<file path="src/rtl/cdb_arbiter.sv">
// Common data bus arbiter: each cycle, picks up to WIDTH completing functional
// units round-robin and registers their destination tags onto the CDB slots.
// fu_grant is combinational; everything on cdb_* is registered (1-cycle latency).
module cdb_arbiter #(
  parameter int NUM_FU        = 4,
  parameter int WIDTH         = 2,
  parameter int PHY_REG_WIDTH = 6,
  localparam int SRC_W        = (NUM_FU > 1) ? $clog2(NUM_FU) : 1
) (
  input  logic                             clock,
  input  logic                             reset,
  input  logic [NUM_FU-1:0]                fu_req,
  input  logic [NUM_FU*PHY_REG_WIDTH-1:0]  fu_tag,
  output logic [NUM_FU-1:0]                fu_grant,
  input  logic                             flush,
  output logic [WIDTH-1:0]                 cdb_valid,
  output logic [WIDTH*PHY_REG_WIDTH-1:0]   cdb_tag,
  output logic [WIDTH*SRC_W-1:0]           cdb_src
);

  logic [SRC_W-1:0]               rr_ptr_q, rr_ptr_d;
  logic [WIDTH-1:0]               cdb_valid_q, cdb_valid_d;
  logic [WIDTH*PHY_REG_WIDTH-1:0] cdb_tag_q, cdb_tag_d;
  logic [WIDTH*SRC_W-1:0]         cdb_src_q, cdb_src_d;

  // Round-robin scan from rr_ptr: grant up to WIDTH requesters, pack them into
  // slots in scan order, and move the pointer just past the last winner.
  // Reset and flush both suppress every grant, so requests are held, not consumed.
  always_comb begin
    int unsigned idx;
    int unsigned slot;
    idx         = 0;
    slot        = 0;
    fu_grant    = '0;
    cdb_valid_d = '0;
    cdb_tag_d   = '0;
    cdb_src_d   = '0;
    rr_ptr_d    = rr_ptr_q;
    if (reset && !flush) begin
      for (int unsigned j = 0; j < NUM_FU; j++) begin
        idx = 32'(rr_ptr_q) + j;
        if (idx >= NUM_FU) idx = idx - NUM_FU;
        if (fu_req[idx] && slot < WIDTH) begin
          fu_grant[idx]                              = 1'b1;
          cdb_valid_d[slot]                          = 1'b1;
          cdb_tag_d[slot*PHY_REG_WIDTH +: PHY_REG_WIDTH] = fu_tag[idx*PHY_REG_WIDTH +: PHY_REG_WIDTH];
          cdb_src_d[slot*SRC_W +: SRC_W]             = SRC_W'(idx);
          rr_ptr_d                                   = (idx + 1 == NUM_FU) ? '0 : SRC_W'(idx + 1);
          slot                                       = slot + 1;
        end
      end
    end
  end

  // CDB slot registers and priority pointer; async clear drops any in-flight broadcast.
  always_ff @(posedge clock or negedge reset) begin
    if (!reset) begin
      rr_ptr_q    <= '0;
      cdb_valid_q <= '0;
      cdb_tag_q   <= '0;
      cdb_src_q   <= '0;
    end else begin
      rr_ptr_q    <= rr_ptr_d;
      cdb_valid_q <= cdb_valid_d;
      cdb_tag_q   <= cdb_tag_d;
      cdb_src_q   <= cdb_src_d;
    end
  end

  assign cdb_valid = cdb_valid_q;
  assign cdb_tag   = cdb_tag_q;
  assign cdb_src   = cdb_src_q;

endmodule

</file>
<file path="config.mk">
export PLATFORM = ihp-sg13g2
export DESIGN_NAME = cdb_arbiter
export DESIGN_NICKNAME = d
export VERILOG_FILES = /design/src/rtl/cdb_arbiter.sv
export SDC_FILE = /design/constraint.sdc
export NUM_CORES = 1
export LEC_CHECK = 0
export BUFFER_PORTS_ARGS = -buffer_cell sg13g2_buf_2
export CORE_AREA = 18 18 102 105
export CTS_CLUSTER_DIAMETER = 60
export DETAILED_ROUTE_END_ITERATION = 12
export DIE_AREA = 0 0 120 123
export PLACE_DENSITY = 0.83
export SLEW_MARGIN = 20
export SYNTH_ARGS = -nofsm -noshare
export SYNTH_HDL_FRONTEND = slang
export SYNTH_SLANG_ARGS = --single-unit
export TNS_END_PERCENT = 1
</file>
<file path="constraint.sdc">
create_clock -name clock -period 2.1 [get_ports clock]
set_input_delay 0.42 -clock clock [delete_from_list [all_inputs] [get_ports clock]]
set_output_delay 0.42 -clock clock [all_outputs]
set_load 0.005 [all_outputs]
</file>
# After elaboration in Yosys (flattened, before gate mapping)
# Index checks and enable logic that the tools add are counted.
# W data, S select, Z words.
# word_totals
register_bits,20
latchBits,0
ram_bits,0
mem_bits_ro,0
in_bits,31
out_inout_bits,22
word_cells,173
mem_count,0
# classes
addsub,19
multipliers,7
div,0
order_cmp,21
eq_ne,4
shifts,16
muxes,82
bitwise_logic,6
reduce_logical,14
# ops
op,n
$mux W32,13
$ge A32 B1 Y1 const B,7
$mul A32 B2 Y31 const B,7
$neg A32 Y34,6
$add A32 B1 Y32 const B,6
$lt A32 B2 Y1 const B,6
$shiftx A24 B33 Y6,4
$eq A32 B3 Y1 const B,4
$lt A32 B3 Y1 const B,4
$shift A2 B34 Y4 const A,3
$shift A6 B34 Y12 const A,3
$shiftx A2 B34 Y4,3
$shiftx A6 B34 Y12,3
$mux W12,6
$mux W4,14
$bwmux W12,3
$mux W2,16
$mux W1,14
$bwmux W4,3
$mux W6,2
$or A4 B4 Y4,3
$sub A3 B3 Y4 const B,3
$logic_and A1 B1 Y1,11
$ge A3 B3 Y1 const B,3
other kinds (12),22

# Longest topological paths before layout
# Gate-level depths: netlist (run 1).
# depth
depth_word,22
depth_mapped,9
depth_no_buf,6

# Worst setup path after synthesis (run 1)
# Ideal clock, no wire load.
# synth_path
path_kind,input to output
from,input fu_req[1]
to,output fu_grant[2]
arrival_time_ns,1.124
t_required_ns,1.680
setup_slack_ns,0.556
cell_stages,7
n_path_buf,2
path_cell_list,buf_8 > buf_8 > nand2_1 > nand3_1 > a221oi_1 > a21oi_1 > nor4_1
# synth_via
elab_chain_cells,16
word_cells_on_any_way,33
cone_classes,2 x add/sub; 3 x order compare; 22 x mux; 3 x bitwise; 3 x reduce/logical
# synth_rtl
item,line_no,text
"start, declared",12,"input logic [NUM_FU-1:0] fu_req,"
$bmux W1 S2,43,if (fu_req[idx] && slot < WIDTH) begin
$mux W1 (implied by the code),43,
$mux W1,43,
$mux W32,39,if (reset && !flush) begin
$lt A32 B2 Y1,43,
$logic_and A1 B1 Y1,43,
$mux W32,43,
$mux W32,39,
$lt A32 B2 Y1,43,
$logic_and A1 B1 Y1,43,
$mux W32,43,
$mux W32,39,
$lt A32 B2 Y1,43,
$logic_and A1 B1 Y1,43,
$mux W4 *,43,
$mux W4 *,39,
"end, declared",14,"output logic [NUM_FU-1:0] fu_grant,"
# Mark *: on every way between the ends. The rest lies on a longest branch, timed or not. The select of a mux whose other input is x is not followed.

# Final worst setup path (run 1)
# layout_path
from,register rr_ptr_q[1]
to,output fu_grant[2]
# layout_via
elab_chain_cells,19
word_cells_on_any_way,72
cone_classes,9 x add/sub; 15 x order compare; 38 x mux; 3 x bitwise; 7 x reduce/logical
# layout_rtl
item,line_no,text
"start, declared",21,"logic [SRC_W-1:0] rr_ptr_q, rr_ptr_d;"
"start signal, assigned",63,rr_ptr_q <= rr_ptr_d;
$sub A2 B3 Y4 / $ge A2 B3 Y1 (equally long branches),42,if (idx >= NUM_FU) idx = idx - NUM_FU;
$mux W32,42,
$mux W32,39,
$bmux W1 S2,43,
$mux W1 (implied by the code),43,
$mux W1,43,
$mux W32,39,
$lt A32 B2 Y1,43,
[3 not listed],n/a,
$lt A32 B2 Y1,43,
$logic_and A1 B1 Y1,43,
$mux W32,43,
$mux W32,39,
$lt A32 B2 Y1,43,
$logic_and A1 B1 Y1,43,
$mux W4 *,43,
$mux W4 *,39,
# Marked as above.

==> metrics.cfg, run 1 <==
[clocking]
numClockSinks = 20
ctsResizeCount = 0
numCtsBuffers = 5
cts_setup_buffers = 0
cts_max_level = 2
path_clk_slew_ns = 0.04
hold_buffers = 0
root_buffer = buf_4
worstSkewPairLatency_ns = 0.18
cts_tree = built
cts_max_path_buffers = 2

[critical_path]
start_kind = flop
cpMaxStageDelayCell = dfrbpq_1
rr_startpoint = rr_ptr_q[0]
crit_chain = buf_1 > or2_1 > nand3_1 > a221oi_1 > a21oi_1 > nor4_1 > buf_2
worstPathMaxFanout = 6
worstPathRequired_ns = 1.68
reg2reg_depth = 8
worst_ep_arrival_time_ns = 1.41
cp_top_family = compound AO/OA/AOI/OAI gates
end_kind = output pin
crit_path_end = fu_grant[2]
cp_num_cells = 7
critPathLaunch = rr_ptr_q[1]
path_class = reg2out
timing.rr.end = cdb_tag[5]
path_buf_inv = 2
max_stage_delay_ns = 0.25
rrSetupSlack_ns = 0.43

[detailed_routing]
drtIter0Drc = 150
drc = 0
routed_wl_mm = 8.751
drtPass1Iterations = 4
detail_route.wl_per_cell_um = 23.72
wl_metal3_mm = 3.929
avgViaCountPerCell = 6.442
final_antenna_net_count = 0
vias = 2377
drt-metal2-wl_mm = 4.320
wl_metal4_um = 501

[synth]
syn_nets = 328
synth_most_common_cell = mux2_1
synthDistinctLibCells = 33
ys.flop_type = dfrbpq_1
synth.top_cell.area_share_pct = 23.47
synth_area_leaders = dfrbpq_1, mux2_1, a221oi_1
syn_area_mm2 = 0.004175
yosysTopAreaCell = dfrbpq_1
synth_warnings = 1
yosysSeqAreaShare_pct = 23.47
synth_seq_cells = 20
syn_avg_cell_area_um2 = 14.06
synth_common_cells = mux2_1, a21oi_1, nand2_1
syn_inst = 297

[floorplanning]
rows = 22
nWellTaps = 0
die_w_um = 120
fp.dieH_um = 123
dieArea_mm2 = 0.01476
core_area_mm2 = 0.006946
start_util_pct = 60.11
num_io_pins = 53

[sta]
fin_crit_ns = 1.834
report.final.slew_viol_count = 0
finalCritPeriodShare_pct = 87.33
setup_violations = 0
tns_ns = 0
max_freq_mhz = 545.3
tightest_slew_ns = 0.3792
hold_viol = 0
fin_skew_ns = 0.004223
slew-limit-headroom_pct = 84.88
timing.hold.ws_ns = 0.4451
rsz0062_at_grt = no
drv_fanout = 0

[status]
status = complete, no violations

[finish]
final_cell_area_mm2 = 0.004614
fillCellCount = 404
n_antenna_cell = 0
area_growth_pct = 10.52
nNetsFinal = 402
layout-drive-gt1-share_pct = 18.70
seq_area_um2 = 979.8
multiInputGateArea_mm2 = 0.002722

[grt]
grt_pass1_wl_mm = 14.26
antenna_found_initial = 0
grt_max_degree = 9
grtUsageTotal_pct = 8.124
grt_pass1_vias = 2366
overflow = 0

[worst_hold_path]
hold_class = in2async

[power]
power.leakage_nw = 163.4
peakVddDrop_v = 0.006521
p_per_area_mw_per_mm2 = 457.4

[placed_design]
routabilityCongestion = 0.5059
numPortBuffers = 52
dp_hpwl_mm = 7.280
place_area_mm2 = 0.004541

[flow_run]
cap_violations = 0

## worst min path at each step
stage	startpoint	endpoint	slack [ns]
final	reset	cdb_tag[8]	0.45
after global routing	reset	cdb_tag[8]	0.45
after CTS	reset	cdb_tag[8]	0.44
after detailed placement	rr_ptr_q[1]	cdb_src[3]	0.53
after global placement	rr_ptr_q[1]	cdb_src[3]	0.53
after floorplan	reset	cdb_src[0]	0.52
## state kept, by name, summed over array words and instances (netlist names)
name	flops
cdb_tag	12
cdb_src	4
cdb_valid	2
rr_ptr_q	2
## cell families after synthesis
| kind of cell | share of synthesized area (%) |
|---|---|
| simple gates | 24.30 |
| buf+inv | 11.34 |
| xor+xnor | 1.391 |
| flops | 23.47 |
| compound gates | 21.16 |
| mux | 18.34 |
## cell usage in the layout (no fill, tap or decap), types with 5 or more instances in the layout
master	instances
buf_2	55
nand3_1	8
or2_1	6
a221oi_1	20
o21ai_1	21
nor3_1	16
buf_4	5
and2_1	11
nand2_1	26
buf_1	42
nand2b_1	7
nor2b_1	5
mux2_1	38
a22oi_1	6
a21oi_1	31
dfrbpq_1	20
nor4_1	5
nor2_1	19
## layout make-up
cell class	count	area share (%)
inverters	6	0.7865
multi-input cells	241	58.99
clock buffers	5	1.573
repair buffers	97	17.42
flip-flops and latches	20	21.23
## routing by layer
metal | global-route usage (%) | share of wire, % | up-vias
Metal1 | - | - | 1247
Metal3 | 12.88 | 45 | 85
Metal4 | 0.2790 | 5.7 | 0
Metal2 | 20.06 | 49 | 1045
Metal5 | 0 | 0 | -
## worst register-to-register path, stage by stage, from the launching register on
cell,delay [ns]
dfrbpq_1,0.28
buf_2,0.17
buf_1,0.17
buf_1,0.23
mux2_1,0.22
mux2_1,0.14
nor2b_1,0.08
a221oi_1,0.14
a21oi_1,0.11
## where the power goes
part	internal, mW	total (mW)	switching (mW)
sequential	0.633	0.667	0.0335
combinational	0.609	1.28	0.675
clock	0.0872	0.159	0.0719
total	1.33	2.11	0.781
## stage by stage
step	instances	worst slack, ns	total power [mW]	utilization (%)
floorplan	297	0.5558	1.741	-
CTS	369	0.2746	2.107	66.43
global placement	364	0.3869	1.920	65.39
finish	369	0.2661	2.110	66.43
global route	369	0.1315	2.255	66.43
detailed placement	364	0.3096	1.945	65.39
No activity file was read; power rests on OpenSTA's default activity.
==> run 2, diff against run 1 <==
Settings changed: CORE_AREA 18 18 102 105 to 18 18 103 106, DIE_AREA 0 0 120 123 to 0 0 121 124, PLACE_DENSITY 0.83 to 0.81.
==> metrics.cfg, run 2 (same netlist as run 1, synthesis figures left out) <==
[sta]
fin_skew_ns = 0.006939  ; +0.002716 ns
max_freq_mhz = 567.9  ; +4.1%
setup_violations = 0  ; unchanged
rsz0062_at_grt = no
tns_ns = 0  ; unchanged
hold_viol = 0  ; unchanged
report.final.slew_viol_count = 0  ; unchanged
finalCritPeriodShare_pct = 83.85  ; -3.5 points
drv_fanout = 0  ; unchanged
slew-limit-headroom_pct = 82.54  ; -2.3 points
setup_slack_ns = 0.3392  ; +0.07306 ns
tightest_slew_ns = 0.4377  ; +0.05850 ns
fin_crit_ns = 1.761  ; -0.07306 ns

[floorplanning]
start_util_pct = 56.84  ; -3.3 points
num_io_pins = 53  ; unchanged
core_area_mm2 = 0.007345  ; +5.7%
rows = 23  ; +4.5%
nWellTaps = 0  ; unchanged
die_w_um = 121  ; +0.83%
fp.dieH_um = 124  ; +0.81%
dieArea_mm2 = 0.01500  ; +1.7%

[status]
status = complete, no violations

[critical_path]
worst_ep_arrival_time_ns = 1.34  ; -0.07 ns
timing.rr.end = cdb_tag[9]
rr_startpoint = rr_ptr_q[0]
max_stage_delay_ns = 0.23  ; -0.02 ns
cpMostUsedCell = nand2b_1
reg2reg_depth = 8  ; unchanged
rrSetupSlack_ns = 0.52  ; +0.09 ns
critPathLaunch = rr_ptr_q[1]
cpMaxStageDelayCell = dfrbpq_1
worstPathRequired_ns = 1.68  ; about the same
worstPathMaxFanout = 7  ; +1
crit_chain = buf_1 > nand2b_1 > nand2b_1 > a221oi_1 > a21oi_1 > nor4_1 > buf_2
path_class = reg2out
end_kind = output pin
start_kind = flop

[detailed_routing]
drc = 0  ; unchanged
drtIter0Drc = 141  ; -6.0%
wl_metal4_um = 498  ; -0.60%
wl_metal3_mm = 4.239  ; +7.9%
routed_wl_mm = 9.247  ; +5.7%
final_antenna_net_count = 0  ; unchanged
drtPass1Iterations = 4  ; unchanged
detail_route.wl_per_cell_um = 25.13  ; +6.0%
avgViaCountPerCell = 6.878  ; +6.8%
vias = 2531  ; +6.5%
top_layer = Metal4
drt-metal2-wl_mm = 4.509  ; +4.4%

[power]
power.leakage_nw = 193.2  ; +18%
p_int_mw = 1.327  ; -0.17%
switchingPower_mw = 0.7922  ; +1.5%
peakVddDrop_v = 0.003675  ; -44%
power_mw = 2.119  ; +0.43%
p_per_area_mw_per_mm2 = 460.4  ; +0.67%
pwr-share-seq_pct = 31.3  ; -0.3 points
pwr-share-comb_pct = 60.9  ; about the same
p_clk_share_pct = 7.8  ; +0.3 points
switching_share_pct = 37.38  ; +0.38 points

[finish]
nNetsFinal = 401  ; -0.25%
area_growth_pct = 10.26
seq_area_um2 = 979.8  ; unchanged
largest_reg_flops = 12  ; unchanged
layout_commonest_cell = buf_2
final_cell_mix = buf_2, buf_1, mux2_1
fillCellCount = 408  ; +0.99%
fin_util_pct = 62.67  ; -3.8 points
final_cell_count_no_fill = 368  ; -0.27%
n_antenna_cell = 0  ; unchanged
multiInputGateArea_mm2 = 0.002722  ; unchanged
layout-drive-gt1-share_pct = 18.21  ; -0.49 points

[placed_design]
routabilityCongestion = 0.5088  ; +0.57%
dp_hpwl_mm = 7.426  ; +2.0%
numPortBuffers = 52  ; unchanged
dp_slack_ns = 0.3050  ; -0.004535 ns
dp.cells = 363  ; -0.27%

[clocking]
cts_setup_buffers = 0  ; unchanged
numClockSinks = 20  ; unchanged
cts_tree = built
numCtsBuffers = 5  ; unchanged
cts_max_level = 2  ; unchanged
hold_buffers = 0  ; unchanged
path_clk_slew_ns = 0.04  ; about the same
cts_max_path_buffers = 2  ; unchanged
worstSkewPairLatency_ns = 0.19  ; about the same
ctsResizeCount = 0  ; unchanged
root_buffer = buf_4

[grt]
grt_max_degree = 9  ; unchanged
overflow = 0  ; unchanged
grtUsageTotal_pct = 8.550  ; +0.43 points
grt_pass1_wl_mm = 14.98  ; +5.0%
antenna_found_initial = 0  ; unchanged
grt_pass1_vias = 2450  ; +3.6%

[flow_run]
cap_violations = 0  ; unchanged

[worst_hold_path]
hold_class = in2async

## run 2: changes by cell type in the layout (fill, tap and decap cells not counted), sizes merged
cell	previous run	this run
buf	102	101
## run 2: metrics by stage
stage          cell area (um^2)  hold slack [ns]
2_1_floorplan              4175           0.5170
3_3_place_gp               4531           0.5323
3_5_place_dp               4531           0.5304
4_1_cts                    4603           0.4675
5_1_grt                    4603           0.4731
6_report                   4603           0.4726
## run 2: layer usage
metal	GRT usage, %	up-vias
Metal5	0	-
Metal4	0.1838	0
Metal3	13.82	89
Metal2	20.86	1196
Metal1	-	1246
## run 2: final cells by class
class | instances | share of cell area [%]
multi-input cells | 241 | 59.12
flip-flops and latches | 20 | 21.28
repair buffers | 96 | 17.23
clock buffers | 5 | 1.577
inverters | 6 | 0.7883
## run 2: worst max path at each step
stage | end | slack, ns | cells past startpoint
2_1_floorplan | fu_grant[2] | 0.56 | 7
3_3_place_gp | cdb_valid[1] | 0.35 | 8
3_5_place_dp | cdb_tag[8] | 0.31 | 8
4_1_cts | fu_grant[2] | 0.35 | 7
5_1_grt | fu_grant[2] | 0.21 | 7
6_report | fu_grant[2] | 0.34 | 7
## run 2: power by group through the flow
stage | Sequential, mW | Combinational, mW | Clock [mW]
after detailed placement | 0.669 | 1.27 | 0
after floorplan | 0.662 | 1.08 | 0
after CTS | 0.665 | 1.27 | 0.169
after global placement | 0.669 | 1.24 | 0
after global routing | 0.671 | 1.41 | 0.183
final | 0.663 | 1.29 | 0.165
## run 2: critical path, delay by kind of cell, from the launching register on
family                 cells  cell delay (ns)
AO/OA/AOI/OAI              2             0.31
buffers and inverters      2             0.28
AND/OR/NAND/NOR            3             0.34
flip-flops                 1             0.23
==> run 3, diff against run 2 <==
Settings changed: CORE_AREA 18 18 103 106 to 18 18 109 112, DIE_AREA 0 0 121 124 to 0 0 127 130, PLACE_DENSITY 0.81 to 0.75.
Clock period 2.1 ns to 1.5 ns, I/O delays scaled along.
==> metrics.cfg, run 3 (same netlist as run 1, synthesis figures left out) <==
[status]
status = complete, no violations

[floorplanning]
fp.dieH_um = 130  ; +4.8%
rows = 24  ; +4.3%
num_io_pins = 53  ; unchanged
core_area_mm2 = 0.008230  ; +12%
start_util_pct = 50.73  ; -6.1 points
dieArea_mm2 = 0.01651  ; +10%
nWellTaps = 0  ; unchanged
die_w_um = 127  ; +5.0%

[finish]
final_cell_mix = buf_2, buf_1, mux2_1
nNetsFinal = 425  ; +6.0%
largest_reg_flops = 12  ; unchanged
area_growth_pct = 19.08
layout_commonest_cell = buf_2
n_antenna_cell = 0  ; unchanged
final_cell_area_mm2 = 0.004971  ; +8.0%
layout-drive-gt1-share_pct = 23.21  ; +5.0 points

[clocking]
hold_buffers = 0  ; unchanged
numClockSinks = 20  ; unchanged
worstSkewPairLatency_ns = 0.18  ; about the same
cts_max_level = 2  ; unchanged
root_buffer = buf_4
cts_max_path_buffers = 2  ; unchanged
path_clk_slew_ns = 0.04  ; about the same
cts_tree = built
numCtsBuffers = 5  ; unchanged

[sta]
drv_fanout = 0  ; unchanged
rsz0062_at_grt = yes
finalCritPeriodShare_pct = 96.82
fin_skew_ns = 0.001897  ; -0.005042 ns
report.final.slew_viol_count = 0  ; unchanged
max_freq_mhz = 688.6
tightest_slew_ns = 0.2246  ; -0.2131 ns
slew-limit-headroom_pct = 91.04  ; +8.5 points
fin_crit_ns = 1.452
setup_violations = 0  ; unchanged
hold_viol = 0  ; unchanged
setup_slack_ns = 0.04777  ; -0.2914 ns

[critical_path]
crit_chain = buf_8 > nor2b_2 > nand2b_1 > a221oi_1 > a21oi_1 > nor4_2 > buf_2
path_class = reg2out
max_stage_delay_ns = 0.24  ; about the same
end_kind = output pin
reg2reg_depth = 6  ; -2
cpMaxStageDelayCell = dfrbpq_2
worstPathMaxFanout = 7  ; unchanged
start_kind = flop
timing.rr.end = cdb_tag[4]
worst_ep_arrival_time_ns = 1.15  ; -0.19 ns
rr_startpoint = rr_ptr_q[1]
rrSetupSlack_ns = 0.13  ; -0.39 ns
worstPathRequired_ns = 1.20  ; -0.48 ns

[detailed_routing]
drc = 0  ; unchanged
drtIter0Drc = 183  ; +30%
drt-metal2-wl_mm = 4.654  ; +3.2%
wl_metal4_um = 370  ; -26%
routed_wl_mm = 9.237  ; -0.11%
avgViaCountPerCell = 6.378  ; -7.3%
wl_metal3_mm = 4.213  ; -0.61%
detail_route.wl_per_cell_um = 23.56  ; -6.2%
drtPass1Iterations = 4  ; unchanged
final_antenna_net_count = 0  ; unchanged
vias = 2500  ; -1.2%

[placed_design]
place_area_mm2 = 0.004817  ; +6.3%
numPortBuffers = 52  ; unchanged
routabilityCongestion = 0.5100  ; +0.24%
dp_slack_ns = 0.02208  ; -0.2830 ns
dp_hpwl_mm = 7.546  ; +1.6%

[power]
switching_share_pct = 35.77  ; -1.6 points
p_clk_share_pct = 6.7  ; -1.1 points
power.leakage_nw = 230.3  ; +19%
p_per_area_mw_per_mm2 = 657.3  ; +43%
switchingPower_mw = 1.169  ; +48%
pwr-share-seq_pct = 28.8  ; -2.5 points
pwr-share-comb_pct = 64.5  ; +3.6 points
peakVddDrop_v = 0.005570  ; +52%
p_int_mw = 2.099  ; +58%

[grt]
grtUsageTotal_pct = 7.344  ; -1.2 points
antenna_found_initial = 0  ; unchanged
grt_pass1_wl_mm = 14.44  ; -3.7%
overflow = 0  ; unchanged
grt_pass1_vias = 2403  ; -1.9%
grt_max_degree = 9  ; unchanged

[worst_hold_path]
hold_class = in2async

[flow_run]
cap_violations = 0  ; unchanged

[run 3: cell types whose count changed in the layout (fill, tap and decap cells not counted), sizes merged]
cell | before | now
buf | 101 | 125
[run 3: repair_timing]
item	CTS	global route
endpoints found under the setup margin	3	4
gates resized for setup	4	3
pin swaps	2	2
setup buffers	2	4
[run 3: critical path: cells and delay by family (launching register included)]
kind            cells  cell delay [ns]
simple gates        3             0.24
buf+inv             2             0.20
flops               1             0.24
compound gates      2             0.30
[run 3: cell type report]
| type | count | area, um^2 |
|---|---|---|
| clock buffers | 5 | 72.58 |
| fillers | 469 | 3259 |
| inverters | 6 | 36.29 |
| multi-input cells | 241 | 2732 |
| flip-flops and latches | 20 | 983.4 |
| repair buffers | 120 | 1147 |
[run 3: routing by layer]
| metal | global-route usage [%] | part of all wire, % |
|---|---|---|
| Metal2 | 18.08 | 50 |
| Metal3 | 11.75 | 46 |
| Metal4 | 0.1950 | 4.0 |
| Metal5 | 0 | 0 |
[run 3: worst max path at each step]
stage,slack (ns),from,endpoint,cells past startpoint
global route,-0.03,rr_ptr_q[0],fu_grant[2],7
detailed placement,0.02,rr_ptr_q[0],cdb_tag[0],7
finish,0.05,rr_ptr_q[0],fu_grant[2],7
global placement,0.05,rr_ptr_q[0],cdb_tag[0],7
CTS,0.02,rr_ptr_q[0],fu_grant[2],7
floorplan,0.20,fu_req[1],fu_grant[2],7
[run 3: metrics by stage]
stage	instances	hold slack (ns)	setup TNS [ns]	power (mW)	util, %
after global routing	392	0.3437	-0.03538	3.472	60.41
after floorplan	297	0.3970	0	2.438	-
final	392	0.3420	0	3.268	60.41
after detailed placement	381	0.5215	0	2.952	58.53
after global placement	381	0.5220	0	2.917	58.53
after CTS	388	0.3490	0	3.214	59.83
[run 3: power groups by stage]
| stage | registers, mW | clock network (mW) | logic [mW] |
|---|---|---|---|
| floorplan | 0.926 | 0 | 1.51 |
| global placement | 0.945 | 0 | 1.97 |
| detailed placement | 0.942 | 0 | 2.01 |
| CTS | 0.943 | 0.225 | 2.05 |
| global route | 0.947 | 0.242 | 2.28 |
| finish | 0.942 | 0.219 | 2.11 |
